**config.mk**
```make
export PLATFORM = asap7
export DESIGN_NAME = compress_sequencer
export DESIGN_NICKNAME = d
export VERILOG_FILES = /design/src/rtl/compress_pkg.sv /design/src/rtl/pipe_reg_1.sv /design/src/rtl/compress_sequencer.sv
export SDC_FILE = /design/constraint.sdc
export NUM_CORES = 1
export LEC_CHECK = 0
export BUFFER_PORTS_ARGS = -buffer_cell BUFx4_ASAP7_75t_R
export CELL_PAD_IN_SITES_DETAIL_PLACEMENT = 0
export CELL_PAD_IN_SITES_GLOBAL_PLACEMENT = 1
export CORE_MARGIN = 1
export CORE_UTILIZATION = 43
export CORNER = TC
export DETAILED_ROUTE_END_ITERATION = 8
export PLACE_DENSITY = 0.9
export SYNTH_ARGS = -nofsm -noshare
export SYNTH_HDL_FRONTEND = slang
export SYNTH_HIERARCHICAL = 1
export SYNTH_MINIMUM_KEEP_SIZE = 0
export SYNTH_SLANG_ARGS = --single-unit
```
**constraint.sdc**
```tcl
# times in ps, capacitances in fF
create_clock -name i_clk -period 490 [get_ports i_clk]
set_clock_uncertainty 10 [all_clocks]
set_input_delay 73.5 -clock i_clk [delete_from_list [all_inputs] [get_ports i_clk]]
set_output_delay 73.5 -clock i_clk [all_outputs]
set_load 2 [all_outputs]
```
**src/rtl/compress_pkg.sv**
```systemverilog
// ---------------------------------------------------------------------------
// compress_pkg
// Shared types and constants for the compression front-end.
//   seq_state_t : sequencer FSM encoding
//   WORD_W      : dictionary word width
//   DW_W        : double-word width presented to the matching stage
//   PAGE_WORDS  : 64-bit words per compression block (4 KiB page)
// ---------------------------------------------------------------------------
package compress_pkg;

   localparam int WORD_W     = 32;
   localparam int DW_W       = 64;
   localparam int PAGE_WORDS = 512;

   typedef enum logic [1:0] {IDLE, CLEAR, RUN, DRAIN} seq_state_t;

endpackage

```
**src/rtl/pipe_reg_1.sv**
```systemverilog
// ---------------------------------------------------------------------------
// pipe_reg_1
// Single-entry valid/ready register. Loads on in_valid_i & in_ready_o and
// holds its payload stable until the consumer takes it. A load and a pop in
// the same cycle replace the entry with no bubble.
//   clk_i, rst_i           : clock, async active-high reset
//   in_valid_i/in_ready_o  : producer handshake
//   in_data_i              : payload in
//   out_valid_o/out_ready_i: consumer handshake
//   out_data_o             : registered payload
// ---------------------------------------------------------------------------
module pipe_reg_1 #(
   parameter int W = 66
) (
   input  logic         clk_i,
   input  logic         rst_i,
   input  logic         in_valid_i,
   output logic         in_ready_o,
   input  logic [W-1:0] in_data_i,
   output logic         out_valid_o,
   input  logic         out_ready_i,
   output logic [W-1:0] out_data_o
);

   logic         valid_q, valid_d;
   logic [W-1:0] data_q, data_d;
   logic         load;

   always_comb begin
      in_ready_o = out_ready_i | ~valid_q;
      load       = in_valid_i & in_ready_o;
      valid_d    = valid_q;
      data_d     = data_q;
      if (load) begin
         valid_d = 1'b1;
         data_d  = in_data_i;
      end else if (out_ready_i) begin
         valid_d = 1'b0;
      end
   end

   always_ff @(posedge clk_i or posedge rst_i) begin
      if (rst_i) begin
         valid_q <= 1'b0;
         data_q  <= '0;
      end else begin
         valid_q <= valid_d;
         data_q  <= data_d;
      end
   end

   assign out_valid_o = valid_q;
   assign out_data_o  = data_q;

endmodule

```
**src/rtl/compress_sequencer.sv**
```systemverilog
// ---------------------------------------------------------------------------
// compress_sequencer
// Splits the uncompressed stream into fixed-size blocks for the 64-bit
// matching stage. Each block is preceded by a one-cycle dictionary clear;
// first/last words are tagged; back-pressure is passed to the source.
//   i_clk, i_reset          : clock, async active-high reset
//   i_valid/o_ready         : source handshake, i_data word, i_last short block
//   o_word/o_word_valid     : registered word to matching stage (+ o_first/o_last)
//   i_down_ready            : downstream consumes o_word
//   o_dict_clear            : one-cycle dictionary clear pulse
//   i_dict_full/o_dict_wrapped : dictionary full flag / sticky per-block wrap
//   o_word_cnt              : words accepted in current block
//   o_block_done            : last word of block consumed
//   o_busy                  : FSM not idle
// ---------------------------------------------------------------------------
module compress_sequencer
   import compress_pkg::*;
#(
   parameter int WIDTH       = DW_W,
   parameter int BLOCK_WORDS = PAGE_WORDS,
   parameter int CNT_W       = $clog2(BLOCK_WORDS) + 1
) (
   input  logic             i_clk,
   input  logic             i_reset,
   input  logic             i_valid,
   input  logic [WIDTH-1:0] i_data,
   input  logic             i_last,
   output logic             o_ready,
   output logic [WIDTH-1:0] o_word,
   output logic             o_word_valid,
   output logic             o_first,
   output logic             o_last,
   input  logic             i_down_ready,
   output logic             o_dict_clear,
   input  logic             i_dict_full,
   output logic             o_dict_wrapped,
   output logic [CNT_W-1:0] o_word_cnt,
   output logic             o_block_done,
   output logic             o_busy
);

   seq_state_t       state_q, state_d;
   logic [CNT_W-1:0] cnt_q, cnt_d;
   logic             wrap_q, wrap_d;

   logic             pipe_in_ready;
   logic             run;
   logic             src_xfer;
   logic             down_xfer;
   logic             word_first;
   logic             word_last;

   assign run        = (state_q == RUN);
   // Source only sees ready in RUN; elsewhere the register is empty or draining.
   assign o_ready    = run & pipe_in_ready;
   assign src_xfer   = i_valid & o_ready;
   assign down_xfer  = o_word_valid & i_down_ready;
   assign word_first = (cnt_q == '0);
   assign word_last  = (cnt_q == CNT_W'(BLOCK_WORDS - 1)) | i_last;

   pipe_reg_1 #(.W(WIDTH + 2)) u_pipe (
      .clk_i       (i_clk),
      .rst_i       (i_reset),
      .in_valid_i  (i_valid & run),
      .in_ready_o  (pipe_in_ready),
      .in_data_i   ({word_first, word_last, i_data}),
      .out_valid_o (o_word_valid),
      .out_ready_i (i_down_ready),
      .out_data_o  ({o_first, o_last, o_word})
   );

   always_comb begin
      state_d      = state_q;
      cnt_d        = cnt_q;
      wrap_d       = wrap_q;
      o_dict_clear = 1'b0;
      o_block_done = 1'b0;
      case (state_q)
         IDLE: begin
            if (i_valid) state_d = CLEAR;
         end
         CLEAR: begin
            o_dict_clear = 1'b1;
            cnt_d        = '0;
            wrap_d       = 1'b0;
            state_d      = RUN;
         end
         RUN: begin
            if (i_dict_full) wrap_d = 1'b1;
            if (src_xfer) begin
               cnt_d = cnt_q + CNT_W'(1);
               // Once the last word is taken no more are accepted, so the
               // counter tops out at BLOCK_WORDS and never wraps.
               if (word_last) state_d = DRAIN;
            end
         end
         DRAIN: begin
            if (i_dict_full) wrap_d = 1'b1;
            if (down_xfer) begin
               o_block_done = 1'b1;
               state_d      = IDLE;
            end
         end
         default: state_d = IDLE;
      endcase
   end

   always_ff @(posedge i_clk or posedge i_reset) begin
      if (i_reset) begin
         state_q <= IDLE;
         cnt_q   <= '0;
         wrap_q  <= 1'b0;
      end else begin
         state_q <= state_d;
         cnt_q   <= cnt_d;
         wrap_q  <= wrap_d;
      end
   end

   assign o_word_cnt     = cnt_q;
   assign o_dict_wrapped = wrap_q;
   assign o_busy         = (state_q != IDLE);

endmodule
```
==> results of run 1 <==
[power breakdown]
| part | internal, W | total, W | switching, W | leakage, nW |
|---|---|---|---|---|
| Clock | 0.0000681 | 0.000131 | 0.0000625 | 2.38 |
| Sequential | 0.000326 | 0.000399 | 0.0000736 | 14.8 |
| Combinational | 0.000299 | 0.000530 | 0.000231 | 39.5 |
| Total | 0.000693 | 0.00106 | 0.000367 | 56.7 |
[routing by layer]
metal / vias up / global-route usage, %
M4: 109 / 2.77
M7: - / 0
M2: 2116 / 17.9
M6: 0 / 0
M1: 1528 / -
M3: 244 / 15.2
M5: 0 / 4.99
[final timing paths]
| kind | startpoint | end | slack, ps |
|---|---|---|---|
| max reg2reg | state_q[1]$_DFFE_PP0P_ | u_pipe/out_data_o[29]$_DFFE_PP0P_ | 166 |
| max in group asynchronous | i_reset | u_pipe/out_data_o[62]$_DFFE_PP0P_ | 294 |
| max | state_q[0]$_DFFE_PP0P_ | o_dict_clear | 89 |
| min | i_dict_full | o_dict_wrapped$_DFFE_PP0P_ | 27 |
| min reg2reg | u_pipe/out_data_o[13]$_DFFE_PP0P_ | u_pipe/out_data_o[13]$_DFFE_PP0P_ | 60 |
| min in group asynchronous | i_reset | o_word_cnt[4]$_DFFE_PP0P_ | 31 |
[worst max-delay path, cell delays in order (launching register included)]
cell	delay, ps
DFFASRHQNx1_ASAP7_75t_R	80
INVx1_ASAP7_75t_R	25
NAND2x1_ASAP7_75t_R	53
INVx1_ASAP7_75t_R	51
BUFx4_ASAP7_75t_R	44
[state kept, by name (all words and copies together), names as in the netlist]
name,flops
o_dict_wrapped,1
state_q,2
u_pipe/out_valid_o,1
u_pipe/out_data_o,66
o_word_cnt,10
[cell usage in the layout (no fill, tap or decap), drive strengths merged]
cell,count
INV,86
OA211,1
OR3,4
TIEHI,80
NOR2,5
BUF,168
AOI211,5
AND3,6
OR2,6
AO221,1
OA21,70
AOI21,2
DFFASRHQN,80
AND2,3
AO21,6
NAND2,69
AND4,9
AO22,1
OAI21,1
OR4,3
[through the flow]
| step | cells | instance area [sq um] | hold WS [ps] | setup WS (ps) | total power, W |
|---|---|---|---|---|---|
| floorplan | 455 | 58.0 | 55.1 | 210 | 0.000749 |
| global placement | 673 | 74.5 | 59.2 | 164 | 0.000932 |
| detailed placement | 673 | 74.5 | 60.4 | 159 | 0.000938 |
| CTS | 688 | 76.4 | 25.1 | 87.5 | 0.00107 |
| global route | 688 | 76.4 | 21.4 | 73.7 | 0.00110 |
| finish | 688 | 76.4 | 27.0 | 89.1 | 0.00106 |
[logic make-up (layout without fill, tap and decap cells)]
kind of cell	count (synthesis)	in the layout	share of synthesized area (%)
AND/OR/NAND/NOR	105	105	17.5
buffers and inverters	103	254	9.70
AO/OA/AOI/OAI	87	87	17.1
flip-flops	80	80	55.6
other	2	80	0.160
[synth_stat cells, drive strengths merged]
library cell / count / share of area (%)
OA211: 1 / 0.21
AND2: 3 / 0.48
DFFASRHQN: 80 / 56
TIEHI: 2 / 0.16
AO221: 1 / 0.29
OA21: 70 / 13
OR4: 3 / 0.56
AOI21: 2 / 0.43
AO21: 6 / 0.99
AND3: 6 / 0.96
AOI211: 5 / 1.6
NAND2: 69 / 11
BUF: 18 / 2.9
AND4: 9 / 1.7
OR2: 6 / 1.1
NOR2: 5 / 0.91
OR3: 4 / 0.64
INV: 85 / 6.8
OAI21: 1 / 0.21
AO22: 1 / 0.24
[layout make-up]
cell class / count / area [sq um]
well taps: 82 / 2.39
clock inverters: 1 / 0.0729
clock buffers: 14 / 1.78
fillers: 671 / 48.0
multi-input cells: 192 / 18.9
flip-flops and latches: 80 / 30.3
tie cells: 80 / 3.50
inverters: 85 / 3.73
repair buffers: 154 / 15.7
==> flow_results.xml, run 1 <==
<?xml version="1.0" encoding="UTF-8"?>
<metrics>
  <group name="floorplanning">
    <metric name="dieWidth" unit="microns">13.3</metric>
    <metric name="design.die.area" unit="sq um">176</metric>
    <metric name="fp-row-count" unit="">41</metric>
    <metric name="initial_utilization" unit="%">43.9</metric>
    <metric name="io_pins" unit="">152</metric>
    <metric name="die_h" unit="microns">13.3</metric>
    <metric name="core" unit="sq um">124</metric>
  </group>
  <group name="route">
    <metric name="via_count" unit="">3997</metric>
    <metric name="drtPass1Iterations" unit="">3</metric>
    <metric name="wl" unit="microns">1170</metric>
    <metric name="routed_via_density" unit="">5.81</metric>
    <metric name="wl_m3" unit="microns">534</metric>
    <metric name="routedLengthm2" unit="microns">434</metric>
    <metric name="ant_nets" unit="">0</metric>
    <metric name="drc_errors" unit="">0</metric>
    <metric name="routedWlPerCell" unit="microns">1.69</metric>
    <metric name="topRoutingLayerUsed" unit="">M5</metric>
    <metric name="total_length_of_routed_m4_wires" unit="microns">99</metric>
    <metric name="drtIter0Drc" unit="">103</metric>
  </group>
  <group name="sta">
    <metric name="report.final.hold_viol_count" unit="">0</metric>
    <metric name="min_period_over_period" unit="%">81.8</metric>
    <metric name="rsz0062_at_grt" unit="">false</metric>
    <metric name="max_slew.worst_pin.slew" unit="ps">196</metric>
    <metric name="timing_max_transition_violations_final" unit="">0</metric>
    <metric name="post-route-min-period" unit="ps">401</metric>
    <metric name="report.final.setup_viol" unit="">0</metric>
    <metric name="max_freq" unit="MHz">2490</metric>
    <metric name="maxSlewHeadroom" unit="%">38.9</metric>
    <metric name="totalNegativeSetupSlack" unit="ps">0</metric>
  </group>
  <group name="cts">
    <metric name="cts_post_setup_buffers_inserted" unit="">0</metric>
    <metric name="root_buffer" unit="">BUFx4_ASAP7_75t_R</metric>
    <metric name="worst_skew_pair.late_latency" unit="ps">63</metric>
    <metric name="cts_buffers" unit="">9</metric>
    <metric name="cts_resized" unit="">0</metric>
    <metric name="path_clk_slew" unit="ps">23</metric>
    <metric name="cts_hold_buffers" unit="">0</metric>
    <metric name="tritoncts_num_sinks" unit="">80</metric>
    <metric name="ctsHtreeMaxLevel" unit="">3</metric>
    <metric name="cts_tree" unit="">done</metric>
    <metric name="clock_path_buffers" unit="">2</metric>
  </group>
  <group name="synth">
    <metric name="syn_area_per_cell" unit="sq um">0.145</metric>
    <metric name="yosys_warnings" unit="">33</metric>
    <metric name="synthesis.area" unit="sq um">54.6</metric>
    <metric name="number_of_instances_in_the_synthesized_netlist" unit="">377</metric>
    <metric name="flip_flop_and_latch_count_after_synthesis" unit="">80</metric>
    <metric name="synthDistinctLibCells" unit="">27</metric>
    <metric name="seq_area_frac_synth" unit="%">55.6</metric>
  </group>
  <group name="layout">
    <metric name="design.final.nets" unit="">672</metric>
    <metric name="synthToLayoutAreaGrowth" unit="%">40.0</metric>
    <metric name="fraction_of_final_layout_cells_with_drive_strength_greater_than_1" unit="%">42.1</metric>
    <metric name="finish.utilization" unit="%">61.4</metric>
    <metric name="diodes" unit="">0</metric>
  </group>
  <group name="placement">
    <metric name="port_buffers" unit="">151</metric>
    <metric name="finalWeightedCongestion" unit="">0.530</metric>
    <metric name="place.detailed.hpwl" unit="microns">894</metric>
  </group>
  <group name="status">
    <metric name="outcome" unit="">finished, final reports clean</metric>
  </group>
  <group name="job">
    <metric name="drv.max_cap_violation_count" unit="">0</metric>
  </group>
  <group name="critical_path">
    <metric name="crit_path_start_kind" unit="">flip-flop</metric>
    <metric name="worst-endpoint-required" unit="ps">407</metric>
    <metric name="worst-r2r-cell-count" unit="">6</metric>
    <metric name="path_class" unit="">flip-flop to primary output</metric>
    <metric name="arrival" unit="ps">317</metric>
    <metric name="path_max_fanout" unit="">14</metric>
    <metric name="crit_path_end_kind" unit="">primary output</metric>
  </group>
  <group name="power_and_ir_drop">
    <metric name="p_per_area" unit="mW/mm^2">13900</metric>
    <metric name="worst_vdd_rail_ir_drop" unit="uV">7670</metric>
    <metric name="p_leak" unit="nW">56.7</metric>
  </group>
  <group name="grt">
    <metric name="globalRouteOverflowTotal" unit="">0</metric>
    <metric name="grt_usage" unit="%">8.19</metric>
    <metric name="global_route_wire_length_before_repair" unit="microns">1850</metric>
    <metric name="grt_start_max_net_pins" unit="">99</metric>
    <metric name="via_count_of_the_first_global_routing_pass" unit="">3747</metric>
  </group>
  <group name="min_path">
    <metric name="hold_path_depth" unit="">2</metric>
    <metric name="min_delay_worst_type" unit="">primary input to flip-flop</metric>
  </group>
</metrics>
Power figures use the tool's default switching activity.
==> inputs of run 2 (changes only) <==
- CORE_UTILIZATION: 43 -> 40
- PLACE_DENSITY: 0.9 -> 0.85
- clock period: 490 -> 418 ps (I/O delays scaled with it)
==> run 2 against run 1 <==
Against the previous run:
- utilization down 3.5 points
- sequential cell count unchanged
- die area up 6.3%
- count of clock-buffer cells in the layout unchanged
- routed wire length down 0.51%
- via count down 1.1%
==> flow_results.xml, run 2 (same netlist as run 1, synthesis figures left out) <==
<?xml version="1.0" encoding="UTF-8"?>
<metrics>
  <group name="status">
    <metric name="outcome" unit="">finished, final reports clean</metric>
  </group>
  <group name="critical_path">
    <metric name="path_common_cell" unit="">INVx1_ASAP7_75t_R</metric>
    <metric name="crit_path_start_kind" unit="">flip-flop</metric>
    <metric name="crit_path_end_kind" unit="">primary output</metric>
    <metric name="delay_of_the_slowest_cell_on_the_worst_path" unit="ps">81</metric>
    <metric name="crit_path_cell_trace" unit="">INVx1 -&gt; NAND2x1 -&gt; INVx1 -&gt; BUFx4</metric>
    <metric name="worst-r2r-cell-count" unit="">6</metric>
    <metric name="arrival" unit="ps">324</metric>
    <metric name="reg2reg_slack" unit="ps">41</metric>
    <metric name="crit_buf_inv" unit="">3</metric>
    <metric name="r2r-start" unit="">state_q[1]$_DFFE_PP0P_</metric>
    <metric name="worst-endpoint-required" unit="ps">345</metric>
    <metric name="cp_top_family" unit="">buffers and inverters</metric>
    <metric name="crit_slowest_cell" unit="">DFFASRHQNx1_ASAP7_75t_R</metric>
    <metric name="path_class" unit="">flip-flop to primary output</metric>
    <metric name="r2r_end" unit="">u_pipe/out_data_o[47]$_DFFE_PP0P_</metric>
    <metric name="path_max_fanout" unit="">14</metric>
  </group>
  <group name="layout">
    <metric name="fraction_of_final_layout_cells_with_drive_strength_greater_than_1" unit="%">42.1</metric>
    <metric name="largest_reg_flops" unit="">66</metric>
    <metric name="multi_input_area" unit="sq um">18.9</metric>
    <metric name="design.final.nets" unit="">671</metric>
    <metric name="layout_commonest_cell" unit="">BUFx4_ASAP7_75t_R</metric>
    <metric name="finish.utilization" unit="%">57.9</metric>
    <metric name="diodes" unit="">0</metric>
    <metric name="synthToLayoutAreaGrowth" unit="%">39.8</metric>
    <metric name="layout.cells.most_common_list" unit="">BUFx4_ASAP7_75t_R, INVx1_ASAP7_75t_R, DFFASRHQNx1_ASAP7_75t_R, TIEHIx1_ASAP7_75t_R, OA21x2_ASAP7_75t_R</metric>
    <metric name="post-route-cell-area" unit="sq um">76.3</metric>
    <metric name="register_area" unit="sq um">30.3</metric>
    <metric name="final-instance-count-excl-fill" unit="">690</metric>
    <metric name="fill_cell_total_of_the_finished_layout" unit="">690</metric>
  </group>
  <group name="floorplanning">
    <metric name="io_pins" unit="">152</metric>
    <metric name="design.die.area" unit="sq um">187</metric>
    <metric name="core" unit="sq um">132</metric>
    <metric name="fp-row-count" unit="">42</metric>
    <metric name="initial_utilization" unit="%">41.4</metric>
    <metric name="dieWidth" unit="microns">13.7</metric>
    <metric name="die_h" unit="microns">13.7</metric>
  </group>
  <group name="cts">
    <metric name="cts_resized" unit="">0</metric>
    <metric name="cts_post_setup_buffers_inserted" unit="">0</metric>
    <metric name="tritoncts_num_sinks" unit="">80</metric>
    <metric name="worst_skew_pair.late_latency" unit="ps">63</metric>
    <metric name="ctsHtreeMaxLevel" unit="">3</metric>
    <metric name="path_clk_slew" unit="ps">24</metric>
    <metric name="cts_tree" unit="">done</metric>
    <metric name="cts_buffers" unit="">9</metric>
    <metric name="clock_path_buffers" unit="">2</metric>
    <metric name="root_buffer" unit="">BUFx4_ASAP7_75t_R</metric>
    <metric name="cts_hold_buffers" unit="">0</metric>
  </group>
  <group name="placement">
    <metric name="port_buffers" unit="">151</metric>
    <metric name="finalWeightedCongestion" unit="">0.551</metric>
    <metric name="placed_cells" unit="">674</metric>
    <metric name="detailed_place.area" unit="sq um">74.6</metric>
    <metric name="place.detailed.hpwl" unit="microns">861</metric>
  </group>
  <group name="route">
    <metric name="total_length_of_routed_m4_wires" unit="microns">126</metric>
    <metric name="drtIter0Drc" unit="">110</metric>
    <metric name="drtPass1Iterations" unit="">4</metric>
    <metric name="wl_m3" unit="microns">496</metric>
    <metric name="wl" unit="microns">1160</metric>
    <metric name="routedWlPerCell" unit="microns">1.68</metric>
    <metric name="drc_errors" unit="">0</metric>
    <metric name="routedLengthm2" unit="microns">404</metric>
    <metric name="ant_nets" unit="">0</metric>
    <metric name="routed_via_density" unit="">5.73</metric>
    <metric name="via_count" unit="">3954</metric>
  </group>
  <group name="job">
    <metric name="drv.max_cap_violation_count" unit="">0</metric>
  </group>
  <group name="sta">
    <metric name="max_slew.worst_pin.slew" unit="ps">253</metric>
    <metric name="max_freq" unit="MHz">2520</metric>
    <metric name="timing_max_transition_violations_final" unit="">0</metric>
    <metric name="maxSlewHeadroom" unit="%">21.0</metric>
    <metric name="totalNegativeSetupSlack" unit="ps">0</metric>
    <metric name="post-route-min-period" unit="ps">396</metric>
    <metric name="rsz0062_at_grt" unit="">false</metric>
    <metric name="min_period_over_period" unit="%">94.8</metric>
    <metric name="report.final.hold_viol_count" unit="">0</metric>
    <metric name="report.final.setup_viol" unit="">0</metric>
  </group>
  <group name="power_and_ir_drop">
    <metric name="p_per_area" unit="mW/mm^2">16100</metric>
    <metric name="worst_vdd_rail_ir_drop" unit="uV">5090</metric>
    <metric name="p_leak" unit="nW">56.4</metric>
  </group>
  <group name="min_path">
    <metric name="hp-start" unit="">i_data[1]</metric>
    <metric name="hold_path_depth" unit="">2</metric>
    <metric name="min_delay_worst_type" unit="">primary input to flip-flop</metric>
    <metric name="whs_endpoint" unit="">u_pipe/out_data_o[1]$_DFFE_PP0P_</metric>
  </group>
  <group name="grt">
    <metric name="globalRouteOverflowTotal" unit="">0</metric>
    <metric name="via_count_of_the_first_global_routing_pass" unit="">3805</metric>
    <metric name="grt_start_max_net_pins" unit="">133</metric>
    <metric name="global_route_wire_length_before_repair" unit="microns">1810</metric>
    <metric name="grt_usage" unit="%">7.71</metric>
  </group>
</metrics>
-- run 2: worst max-delay path by stage --
stage / endpoint / cells after the start / slack (ps) / startpoint
after floorplan: u_pipe/out_data_o[10]$_DFFE_PP0P_ / 7 / 138 / state_q[1]$_DFFE_PP0P_
after global placement: o_dict_clear / 4 / 103 / state_q[0]$_DFFE_PP0P_
after detailed placement: o_dict_clear / 4 / 95 / state_q[0]$_DFFE_PP0P_
after CTS: o_dict_clear / 4 / 20 / state_q[0]$_DFFE_PP0P_
after global routing: o_dict_clear / 4 / 6 / state_q[0]$_DFFE_PP0P_
final: o_dict_clear / 4 / 22 / state_q[0]$_DFFE_PP0P_
-- run 2: power by group --
part	total, W	internal (W)	switching [W]	leakage [nW]
Sequential	0.000467	0.000382	0.0000856	14.8
Combinational	0.000623	0.000353	0.000270	39.6
Clock	0.000140	0.0000655	0.0000740	1.98
Total	0.00123	0.000800	0.000429	56.4
-- run 2: routing by layer --
| metal | global-route usage, % | vias to the layer above | share of wire, % |
|---|---|---|---|
| M7 | 0 | - | 0 |
| M6 | 0 | 0 | 0 |
| M5 | 5.62 | 2 | 11 |
| M4 | 3.22 | 115 | 11 |
| M3 | 13.5 | 251 | 43 |
| M2 | 16.4 | 2059 | 35 |
| M1 | - | 1527 | - |
-- run 2: stage by stage --
step | worst slack (ps) | power, W | hold WS, ps
after CTS | 20.2 | 0.00124 | 14.1
final | 21.5 | 0.00123 | 16.7
after floorplan | 138 | 0.000879 | 55.1
after global placement | 103 | 0.00109 | 59.0
after detailed placement | 95.0 | 0.00110 | 60.0
after global routing | 6.07 | 0.00128 | 9.72
-- run 2: cell type report --
type	count	share of cell area, %
flip-flops and latches	80	39.8
multi-input cells	192	24.7
repair buffers	153	20.7
inverters	85	4.89
tie cells	80	4.59
well taps	84	3.21
clock buffers	14	1.99
clock inverters	2	0.191
==> inputs of run 3 (changes only) <==
- ABC_AREA: not set -> 1
- SYNTH_HIERARCHICAL: 1 -> not set
- SYNTH_MINIMUM_KEEP_SIZE: 0 -> not set
==> run 3 against run 2 <==
Against the previous run:
- sequential cell count is the same
- synthesized area rose by 0.62%
- sequential power is 5.4% lower
- count of clock-buffer cells in the layout down 1
- cell area up 1.1%
- first-iteration DRC count fell by 5.5%
- cell count grew 2.3%
- routed wire length is 1.5% lower
- non-clock buffer count rose by 1
- power fell by 1.5%
- fmax rose by 20%
- synthesized cell count grew 2.1%
- critical endpoint is now u_pipe.out_data_o[10]$_DFFE_PP0P_
==> flow_results.xml, run 3 <==
<?xml version="1.0" encoding="UTF-8"?>
<metrics>
  <group name="grt">
    <metric name="global_route_wire_length_before_repair" unit="microns">1850</metric>
    <metric name="via_count_of_the_first_global_routing_pass" unit="">3816</metric>
    <metric name="globalRouteOverflowTotal" unit="">0</metric>
    <metric name="grt_start_max_net_pins" unit="">107</metric>
    <metric name="grt_usage" unit="%">7.68</metric>
  </group>
  <group name="floorplanning">
    <metric name="dieWidth" unit="microns">13.7</metric>
    <metric name="core" unit="sq um">135</metric>
    <metric name="io_pins" unit="">152</metric>
    <metric name="initial_utilization" unit="%">40.5</metric>
    <metric name="design.die.area" unit="sq um">188</metric>
    <metric name="fp-row-count" unit="">43</metric>
    <metric name="die_h" unit="microns">13.7</metric>
  </group>
  <group name="power_and_ir_drop">
    <metric name="p_per_area" unit="mW/mm^2">15700</metric>
    <metric name="p_leak" unit="nW">53.9</metric>
    <metric name="worst_vdd_rail_ir_drop" unit="uV">5560</metric>
  </group>
  <group name="placement">
    <metric name="port_buffers" unit="">151</metric>
    <metric name="finalWeightedCongestion" unit="">0.538</metric>
    <metric name="placed_cells" unit="">690</metric>
    <metric name="dp_slack" unit="ps">115</metric>
    <metric name="place.detailed.hpwl" unit="microns">886</metric>
  </group>
  <group name="synth">
    <metric name="async_flop_share" unit="%">100</metric>
    <metric name="synthMostInstantiatedCell" unit="">INVx1_ASAP7_75t_R</metric>
    <metric name="synthDistinctLibCells" unit="">25</metric>
    <metric name="synthesis.area" unit="sq um">54.9</metric>
    <metric name="yosys_warnings" unit="">1</metric>
    <metric name="seq_area_frac_synth" unit="%">55.2</metric>
    <metric name="synth_top_area_share" unit="%">55.2</metric>
    <metric name="syn_area_per_cell" unit="sq um">0.143</metric>
    <metric name="yosysTopAreaCell" unit="">DFFASRHQNx1_ASAP7_75t_R</metric>
    <metric name="number_of_instances_in_the_synthesized_netlist" unit="">385</metric>
    <metric name="flip_flop_and_latch_count_after_synthesis" unit="">80</metric>
    <metric name="synth-main-ff-cell" unit="">DFFASRHQNx1_ASAP7_75t_R</metric>
    <metric name="synth_top_cells_by_count" unit="">INVx1_ASAP7_75t_R, NOR2x1_ASAP7_75t_R, DFFASRHQNx1_ASAP7_75t_R</metric>
    <metric name="synth_top_cells_by_area" unit="">DFFASRHQNx1_ASAP7_75t_R, NOR2x1_ASAP7_75t_R, AO21x1_ASAP7_75t_R</metric>
  </group>
  <group name="cts">
    <metric name="tritoncts_num_sinks" unit="">80</metric>
    <metric name="clock_path_buffers" unit="">2</metric>
    <metric name="ctsHtreeMaxLevel" unit="">3</metric>
    <metric name="path_clk_slew" unit="ps">26</metric>
    <metric name="cts_hold_buffers" unit="">0</metric>
    <metric name="cts_resized" unit="">0</metric>
    <metric name="cts_post_setup_buffers_inserted" unit="">0</metric>
    <metric name="cts_tree" unit="">done</metric>
    <metric name="worst_skew_pair.late_latency" unit="ps">65</metric>
    <metric name="cts_buffers" unit="">9</metric>
    <metric name="root_buffer" unit="">BUFx4_ASAP7_75t_R</metric>
  </group>
  <group name="sta">
    <metric name="rsz0062_at_grt" unit="">false</metric>
    <metric name="final_critical_path_setup_slack" unit="ps">87.9</metric>
    <metric name="post-route-min-period" unit="ps">330</metric>
    <metric name="report.final.hold_viol_count" unit="">0</metric>
    <metric name="min_period_over_period" unit="%">79.0</metric>
    <metric name="maxSlewHeadroom" unit="%">45.2</metric>
    <metric name="totalNegativeSetupSlack" unit="ps">0</metric>
    <metric name="max_slew.worst_pin.slew" unit="ps">175</metric>
    <metric name="max_freq" unit="MHz">3030</metric>
    <metric name="report.final.setup_viol" unit="">0</metric>
    <metric name="timing_max_transition_violations_final" unit="">0</metric>
    <metric name="hold_slack" unit="ps">12.6</metric>
  </group>
  <group name="layout">
    <metric name="finish.utilization" unit="%">56.9</metric>
    <metric name="largest_reg_flops" unit="">66</metric>
    <metric name="final-instance-count-excl-fill" unit="">706</metric>
    <metric name="design.final.nets" unit="">685</metric>
    <metric name="layout_commonest_cell" unit="">BUFx4_ASAP7_75t_R</metric>
    <metric name="fraction_of_final_layout_cells_with_drive_strength_greater_than_1" unit="%">29.7</metric>
    <metric name="synthToLayoutAreaGrowth" unit="%">40.5</metric>
    <metric name="layout.cells.most_common_list" unit="">BUFx4_ASAP7_75t_R, INVx1_ASAP7_75t_R, NOR2x1_ASAP7_75t_R</metric>
    <metric name="diodes" unit="">0</metric>
  </group>
  <group name="job">
    <metric name="drv.max_cap_violation_count" unit="">0</metric>
  </group>
  <group name="route">
    <metric name="wl" unit="microns">1140</metric>
    <metric name="routedWlPerCell" unit="microns">1.62</metric>
    <metric name="drtPass1Iterations" unit="">2</metric>
    <metric name="drtIter0Drc" unit="">104</metric>
    <metric name="topRoutingLayerUsed" unit="">M5</metric>
    <metric name="via_count" unit="">3959</metric>
    <metric name="ant_nets" unit="">0</metric>
    <metric name="wl_m3" unit="microns">476</metric>
    <metric name="routedLengthm2" unit="microns">469</metric>
    <metric name="total_length_of_routed_m4_wires" unit="microns">128</metric>
    <metric name="drc_errors" unit="">0</metric>
    <metric name="routed_via_density" unit="">5.61</metric>
  </group>
  <group name="critical_path">
    <metric name="path_max_fanout" unit="">106</metric>
    <metric name="crit_path_start_kind" unit="">flip-flop</metric>
    <metric name="arrival" unit="ps">367</metric>
    <metric name="crit_slowest_cell" unit="">DFFASRHQNx1_ASAP7_75t_R</metric>
    <metric name="path_class" unit="">flip-flop to flip-flop</metric>
    <metric name="crit_path_cell_trace" unit="">INVx2 -&gt; NAND2x2 -&gt; NOR3x2 -&gt; BUFx10 -&gt; NOR2x1 -&gt; AO21x1</metric>
    <metric name="crit_path_end_kind" unit="">flip-flop</metric>
    <metric name="worst-endpoint-required" unit="ps">455</metric>
    <metric name="delay_of_the_slowest_cell_on_the_worst_path" unit="ps">82</metric>
  </group>
  <group name="min_path">
    <metric name="min_delay_worst_type" unit="">primary input to flip-flop</metric>
  </group>
  <group name="status">
    <metric name="outcome" unit="">finished, final reports clean</metric>
  </group>
</metrics>
-- run 3: cell count changes in the layout (fill, tap and decap cells not counted), moves of 5 or more --
cell,delta
AND3x1_ASAP7_75t_R,-5
AO21x1_ASAP7_75t_R,+73
NAND2x1_ASAP7_75t_R,-58
NOR2x1_ASAP7_75t_R,+78
OA21x2_ASAP7_75t_R,-69
OAI21x1_ASAP7_75t_R,+7
OR2x2_ASAP7_75t_R,-5
-- run 3: report_power, final --
group | switching (W) | total, W | internal, W
Combinational | 0.000290 | 0.000615 | 0.000325
Sequential | 0.0000815 | 0.000442 | 0.000361
Clock | 0.0000782 | 0.000154 | 0.0000759
Total | 0.000450 | 0.00121 | 0.000761
-- run 3: per-stage QoR --
stage | instance area, sq um | total power, W
after floorplan | 58.3 | 0.000850
after global placement | 75.2 | 0.00106
after detailed placement | 75.2 | 0.00107
after CTS | 77.1 | 0.00122
after global routing | 77.1 | 0.00126
final | 77.1 | 0.00121
-- run 3: per-layer routing --
metal	global-route usage (%)	up-vias
M7	0	-
M6	0	0
M5	4.06	0
M4	2.73	78
M3	12.5	287
M2	19.1	2047
M1	-	1547
-- run 3: layout make-up --
class / instances / area, sq um
fillers: 790 / 58.3
flip-flops and latches: 80 / 30.3
multi-input cells: 204 / 19.2
repair buffers: 154 / 15.8
inverters: 86 / 3.81
tie cells: 80 / 3.50
well taps: 86 / 2.51
clock buffers: 13 / 1.65
clock inverters: 3 / 0.262
-- run 3: logic make-up after synthesis --
logic type / after synthesis / synth area share, %
AO/OA/AOI/OAI: 95 / 16.5
other: 1 / 0.0797
AND/OR/NAND/NOR: 109 / 18.4
flip-flops: 80 / 55.2
buffers and inverters: 100 / 9.69
-- run 3: worst paths after layout --
| check | from | to | slack [ps] | cells past startpoint |
|---|---|---|---|---|
| worst min-delay path | i_data[32] | u_pipe.out_data_o[32]$_DFFE_PP0P_ | 13 | 2 |
| worst max register to register | state_q[1]$_DFFE_PP0P_ | u_pipe.out_data_o[10]$_DFFE_PP0P_ | 88 | 6 |
| worst min register to register | o_word_cnt[9]$_DFFE_PP0P_ | o_word_cnt[9]$_DFFE_PP0P_ | 51 | 1 |
| min in group asynchronous | i_reset | u_pipe.out_data_o[63]$_DFFE_PP0P_ | 30 | 2 |
| worst max-delay path | state_q[1]$_DFFE_PP0P_ | u_pipe.out_data_o[10]$_DFFE_PP0P_ | 88 | 6 |
| max in group asynchronous | i_reset | u_pipe.out_data_o[20]$_DFFE_PP0P_ | 249 | 3 |
-- run 3: worst max-delay path: cells and delay by family, from the launching register on --
family	cells	cell delay (ps)
buffers and inverters	2	74
AND/OR/NAND/NOR	3	78
flip-flops	1	82
AO/OA/AOI/OAI	1	22
